--- config.mk ---
export PLATFORM = ihp-sg13g2
export DESIGN_NAME = esm_issue_scheduler
export DESIGN_NICKNAME = d
export VERILOG_FILES = /design/src/rtl/esm_issue_scheduler.sv
export SDC_FILE = /design/constraint.sdc
export NUM_CORES = 2
export LEC_CHECK = 0
export BUFFER_PORTS_ARGS = -buffer_cell sg13g2_buf_4
export CORE_MARGIN = 25
export CORE_UTILIZATION = 40
export CTS_CLUSTER_SIZE = 4
export DETAILED_ROUTE_END_ITERATION = 8
export GPL_TIMING_DRIVEN = 0
export PLACE_DENSITY = 0.62
export SYNTH_ARGS = -nofsm -noshare
export SYNTH_HDL_FRONTEND = slang
export SYNTH_SLANG_ARGS = --single-unit
--- constraint.sdc ---
create_clock -name clk -period 4.3 [get_ports clk]
set_input_delay 0.215 -clock clk [delete_from_list [all_inputs] [get_ports clk]]
set_output_delay 0.215 -clock clk [all_outputs]
set_load 0.005 [all_outputs]
--- src/rtl/esm_issue_scheduler.sv ---
// Out-of-order issue scheduler: slot allocation, dependency/age matrices,
// oldest-ready selection into a single issue register, completion wake-up.
module esm_issue_scheduler #(
  parameter  int Instr_word_size = 32,
  parameter  int regnum          = 32,
  parameter  int bs              = 16,
  localparam int reg_addr_bits   = $clog2(regnum),
  localparam int bs_bits         = $clog2(bs)
) (
  input  logic                       clk,
  input  logic                       rst,
  input  logic                       in_valid,
  output logic                       in_ready,
  input  logic [Instr_word_size-1:0] in_instr,
  input  logic                       in_alusrc,
  input  logic                       in_regwrite,
  output logic [bs_bits-1:0]         alloc_index,
  output logic                       iss_valid,
  input  logic                       iss_ready,
  output logic [bs_bits-1:0]         iss_index,
  output logic [Instr_word_size-1:0] iss_instr,
  input  logic                       cmp_valid,
  input  logic [bs_bits-1:0]         cmp_index,
  output logic [bs_bits:0]           occupancy
);

  typedef logic [reg_addr_bits-1:0] reg_t;

  logic [bs-1:0]              valid_q, valid_d, issued_q, issued_d;
  logic [Instr_word_size-1:0] instr_q [bs];
  logic [Instr_word_size-1:0] instr_d [bs];
  reg_t                       src1_q [bs], src1_d [bs];
  reg_t                       src2_q [bs], src2_d [bs];
  reg_t                       dst_q  [bs], dst_d  [bs];
  logic [bs-1:0]              dep_q  [bs], dep_d  [bs];
  logic [bs-1:0]              age_q  [bs], age_d  [bs];
  logic [bs_bits:0]           occ_q, occ_d;
  logic                       iss_valid_q, iss_valid_d;
  logic [bs_bits-1:0]         iss_index_q, iss_index_d;
  logic [Instr_word_size-1:0] iss_instr_q, iss_instr_d;

  reg_t               in_src1_s, in_src2_s, in_dst_s;
  logic [bs-1:0]      cand_s, new_dep_s;
  logic               sel_found_s, in_ready_s, alloc_fire_s, cmp_ok_s, load_en_s;
  logic [bs_bits-1:0] sel_idx_s, alloc_idx_s;

  assign in_src1_s    = in_instr[15 +: reg_addr_bits];
  assign in_src2_s    = in_alusrc   ? in_instr[20 +: reg_addr_bits] : '0;
  assign in_dst_s     = in_regwrite ? in_instr[7 +: reg_addr_bits]  : '0;
  assign in_ready_s   = (occ_q < (bs_bits + 1)'(bs));
  assign alloc_fire_s = in_valid && in_ready_s;
  // A completion only counts for a slot that is both valid and already issued.
  assign cmp_ok_s     = cmp_valid && valid_q[cmp_index] && issued_q[cmp_index];
  assign load_en_s    = !iss_valid_q || iss_ready;

  // Oldest-ready selection, lowest free slot and dependency row for the incoming instruction
  always_comb begin
    cand_s      = '0;
    sel_found_s = 1'b0;
    sel_idx_s   = '0;
    alloc_idx_s = '0;
    new_dep_s   = '0;
    for (int i = 0; i < bs; i++) begin
      cand_s[i] = valid_q[i] && !issued_q[i] && (dep_q[i] == '0);
    end
    for (int i = 0; i < bs; i++) begin
      sel_idx_s   = (cand_s[i] && ((age_q[i] & cand_s) == '0)) ? bs_bits'(i) : sel_idx_s;
      sel_found_s = sel_found_s | (cand_s[i] && ((age_q[i] & cand_s) == '0));
    end
    for (int i = bs - 1; i >= 0; i--) begin
      alloc_idx_s = !valid_q[i] ? bs_bits'(i) : alloc_idx_s;
    end
    for (int j = 0; j < bs; j++) begin
      new_dep_s[j] = valid_q[j] && (dst_q[j] != '0) &&
                     ((dst_q[j] == in_src1_s) || (dst_q[j] == in_src2_s) || (dst_q[j] == in_dst_s));
    end
  end

  // Next-state for slots, issue register and occupancy
  always_comb begin
    valid_d     = valid_q;
    issued_d    = issued_q;
    instr_d     = instr_q;
    src1_d      = src1_q;
    src2_d      = src2_q;
    dst_d       = dst_q;
    dep_d       = dep_q;
    age_d       = age_q;
    occ_d       = occ_q;
    iss_valid_d = iss_valid_q;
    iss_index_d = iss_index_q;
    iss_instr_d = iss_instr_q;

    if (load_en_s) begin
      iss_valid_d = sel_found_s;
      if (sel_found_s) begin
        iss_index_d         = sel_idx_s;
        iss_instr_d         = instr_q[sel_idx_s];
        issued_d[sel_idx_s] = 1'b1;
      end else begin
        iss_index_d = iss_index_q;
      end
    end else begin
      iss_valid_d = iss_valid_q;
    end

    if (alloc_fire_s) begin
      valid_d[alloc_idx_s]  = 1'b1;
      issued_d[alloc_idx_s] = 1'b0;
      instr_d[alloc_idx_s]  = in_instr;
      src1_d[alloc_idx_s]   = in_src1_s;
      src2_d[alloc_idx_s]   = in_src2_s;
      dst_d[alloc_idx_s]    = in_dst_s;
      dep_d[alloc_idx_s]    = new_dep_s;
      age_d[alloc_idx_s]    = valid_q;
    end else begin
      occ_d = occ_q;
    end

    // Column clear runs after the allocation write so a same-cycle freed slot is dropped from the new row.
    if (cmp_ok_s) begin
      valid_d[cmp_index]  = 1'b0;
      issued_d[cmp_index] = 1'b0;
      for (int i = 0; i < bs; i++) begin
        dep_d[i][cmp_index] = 1'b0;
        age_d[i][cmp_index] = 1'b0;
      end
    end else begin
      occ_d = occ_q;
    end

    case ({alloc_fire_s, cmp_ok_s})
      2'b10:   occ_d = occ_q + (bs_bits + 1)'(1);
      2'b01:   occ_d = occ_q - (bs_bits + 1)'(1);
      default: occ_d = occ_q;
    endcase
  end

  // State registers with synchronous active-low reset
  always_ff @(posedge clk) begin
    if (!rst) begin
      valid_q     <= '0;
      issued_q    <= '0;
      occ_q       <= '0;
      iss_valid_q <= 1'b0;
      iss_index_q <= '0;
      iss_instr_q <= '0;
      for (int i = 0; i < bs; i++) begin
        instr_q[i] <= '0;
        src1_q[i]  <= '0;
        src2_q[i]  <= '0;
        dst_q[i]   <= '0;
        dep_q[i]   <= '0;
        age_q[i]   <= '0;
      end
    end else begin
      valid_q     <= valid_d;
      issued_q    <= issued_d;
      occ_q       <= occ_d;
      iss_valid_q <= iss_valid_d;
      iss_index_q <= iss_index_d;
      iss_instr_q <= iss_instr_d;
      for (int i = 0; i < bs; i++) begin
        instr_q[i] <= instr_d[i];
        src1_q[i]  <= src1_d[i];
        src2_q[i]  <= src2_d[i];
        dst_q[i]   <= dst_d[i];
        dep_q[i]   <= dep_d[i];
        age_q[i]   <= age_d[i];
      end
    end
  end

  assign in_ready    = in_ready_s;
  assign alloc_index = alloc_idx_s;
  assign iss_valid   = iss_valid_q;
  assign iss_index   = iss_index_q;
  assign iss_instr   = iss_instr_q;
  assign occupancy   = occ_q;

endmodule

==> key figures <==
Place
  • Cells after DPL: 8478
  • Port buffer count: 50
  • Post-DP HPWL: 333 mm
  • Post-DP Area: 123000 um^2
  • GPL Wtd Cong: 0.531
  • Dpl ws: -0.951 ns

Synth
  • Sequential fraction of the synthesis area: 52.7%
  • Syn Area/Cell: 16.3 um^2
  • Cell taking the most area after synthesis: dfrbpq_1
  • Mapped Cells: 6724
  • #FFs+latches synth: 1178
  • Ys Warns: 1
  • Yosys top cell area share: 52.7%
  • Cell variety after synth: 39
  • Main synth FF type: dfrbpq_1
  • Most common cell in the netlist: dfrbpq_1
  • Top cells by area, synth: dfrbpq_1 53%, a21oi_1 8.6%, nand2_1 7.2%, nor2_1 4.8%, mux2_1 4.2%
  • Synth cell count leaders: 1178 x dfrbpq_1, 1090 x nand2_1, 1036 x a21oi_1
  • Synthesized cell area: 109000 um^2

Clock tree
  • Num CTS Buffers: 376
  • Clk sink count: 1178
  • Clock transition at path regs: 0.02 ns
  • CTS tree: done
  • Clk root buf: buf_16
  • Max H-tree Level: 6
  • CTS Buffer Depth: 4
  • Clk Latency, worst-skew pair: 0.45 ns

Pwr
  • PwrDens: 248 nW/um^2
  • VDD IR-drop max: 6.57 mV
  • Leak: 9140 nW

Global route
  • Largest net degree at the start of global routing: 17
  • Number of global-route vias before repair: 55301
  • Metal4 Use GR: 3.96%
  • Initial antenna violation count: 14
  • GRT Overall Usage: 15.9%
  • Global-route wire length before repair: 551 mm
  • GR Util Metal2: 34.7%
  • Busiest metal layer after global routing: Metal2
  • Metal3 global-route usage: 25.5%
  • Remaining global-route overflow: 0

Setup path
  • CP Data Required Time: 4.61 ns
  • Arrival time worst endpoint: 4.55 ns
  • Critical Path Start: issued_q[8]
  • CP Class: flip-flop to flip-flop
  • CP Launch Type: flip-flop
  • Worst reg2reg startpoint: issued_q[8]
  • Crit. End Element: flip-flop
  • Worst Path Max Fanout: 8

Timing
  • Relative slew slack: 71.3%
  • Fmax: 236 MHz
  • Final Setup Violations: 0
  • Max-fanout violation count: 2
  • Final TNS setup: 0 ns
  • Worst-Margin Slew: 0.720 ns
  • Tmin final: 4.24 ns
  • Final Max Tran Viols: 0
  • Final hold vios: 0
  • RSZ-0062 raised after global routing: no
  • Period utilisation layout: 98.6%
  • Skew final: 0.0224 ns
  • Final WS setup: 0.0601 ns

Floorplanning
  • DIE WIDTH: 573 um
  • TAP cells: 0
  • IO Pins: 90
  • Die area: 328000 um^2
  • Num rows: 138
  • Starting density of the core: 40.2%
  • Core ar.: 272000 um^2
  • Die Ht: 573 um

Drt
  • Wire length on Metal2: 174 mm
  • Metal4 Routed Length: 54.1 mm
  • Remaining antenna violation count: 0
  • Avg WL per Cell: 46.7 um
  • Drt total wl: 416 mm
  • Initial drt markers: 6664
  • Metal3 WL: 183 mm
  • Drt via density: 6.73
  • Vias: 59899
  • Drt pass-1 iters: 6
  • Residual DRC: 0

Worst hold path
  • HP Class: input pin to flip-flop
  • Hold_sp: in_instr[30]

Final layout
  • Fillers: 15119
  • Post-route cell area: 141000 um^2
  • Final cell count without fillers: 8897
  • Nets: 8913
  • Synthesis-to-layout area growth: 29.0%
  • Footprint of the multi-input gates: 43800 um^2
  • Share of layout cells above drive strength 1: 8.75%
  • FF+latch area: 57700 um^2

Run status
  • Failing checks: fanout limit
  • Status: finished, violations left

Run
  • # Max-Cap Violations: 0
## path summary, 6_finish.rpt
check / endpoint / slack, ns / cells after the start
max: iss_instr[11] / 0.06 / 21
min reg2reg: dep_q[195] / 0.27 / 1
min: instr_q[222] / 0.10 / 3
max reg2reg: iss_instr[11] / 0.06 / 21
## what timing repair did
item	CTS	global route
hold endpoints to repair	11	0
resized for setup	27	42
pin swaps	9	11
hold buffers	7	0
setup buffers	4	3
endpoints found under the setup margin	41	68
## registers in the layout (all words and copies together), names as in the netlist
register,count
instr_q,512
age_q,256
dep_q,256
dst_q,80
iss_instr,32
issued_q,16
valid_q,16
occupancy,5
iss_index,4
iss_valid,1
## cell type report
type	instances	share of cell area [%]
clock buffers	401	12.9
plain buffers	787	5.08
inverters	153	0.591
clock inverters	1	0.00514
repair buffers	591	3.46
tie cells	1178	6.06
diodes	3	0.0116
multi-input cells	4605	31.0
flip-flops and latches	1178	40.9
## kinds of logic after synthesis
kind of cell              synth area share (%)
buffers and inverters                     7.32
DFF                                       52.7
xor gates and xnor gates                  3.24
muxes                                     4.23
and+or+nand+nor                           21.2
AOI/OAI and AO/OA                         11.3
other                                  0.00663
## through the flow
| stage | hold slack [ns] | utilization, % | total power, mW |
|---|---|---|---|
| after floorplan | 0.252 | - | 15.8 |
| after global placement | 0.263 | 43.6 | 16.3 |
| after detailed placement | 0.266 | 45.0 | 16.4 |
| after global routing | 0.00454 | 51.8 | 35.4 |
| final | 0.102 | 51.8 | 34.9 |
| after CTS | 0.00880 | 51.8 | 34.7 |
## cells in the final DEF (no fill, tap or decap), drive strengths merged
cell / instances
or4: 41
antennanp: 3
nor4: 76
dfrbpq: 1178
nor3: 81
mux4: 2
and2: 217
nand3b: 9
and3: 35
nand2: 1091
a21o: 2
nand4: 69
or2: 42
or3: 4
xnor2: 132
nor2: 734
tiehi: 1178
nand3: 347
and4: 18
a21oi: 1039
nand2b: 30
nor2b: 21
a22oi: 88
mux2: 251
a221oi: 79
inv: 154
dlygate4sd3: 7
o21ai: 85
buf: 1772
xor2: 112
## critical path, stage by stage, from the launching register on
cell and delay [ns]:
dfrbpq_1 0.24, or4_1 0.20, nor4_2 0.20, buf_8 0.14, buf_1 0.30, buf_2 0.19, buf_1 0.27, nand3_1 0.14
nand4_1 0.09, or4_1 0.20, a221oi_1 0.13, o21ai_1 0.18, a21oi_1 0.13, nor2_2 0.19, and3_1 0.18, buf_4 0.13
buf_2 0.21, buf_2 0.18, buf_2 0.23, nand2_1 0.24, and4_1 0.20, a21oi_1 0.10
## where the power goes
part	switching (mW)	internal, mW
logic	1.00	0.369
registers	0.0426	15.0
clock network	5.03	13.5
total	6.08	28.9
## per-layer routing
layer / vias up / part of all wire (%)
Metal5: - / 1.3
Metal4: 312 / 13
Metal3: 4270 / 44
Metal2: 28737 / 42
Metal1: 26580 / -
Note: power is estimated with default switching activity, not from simulation.
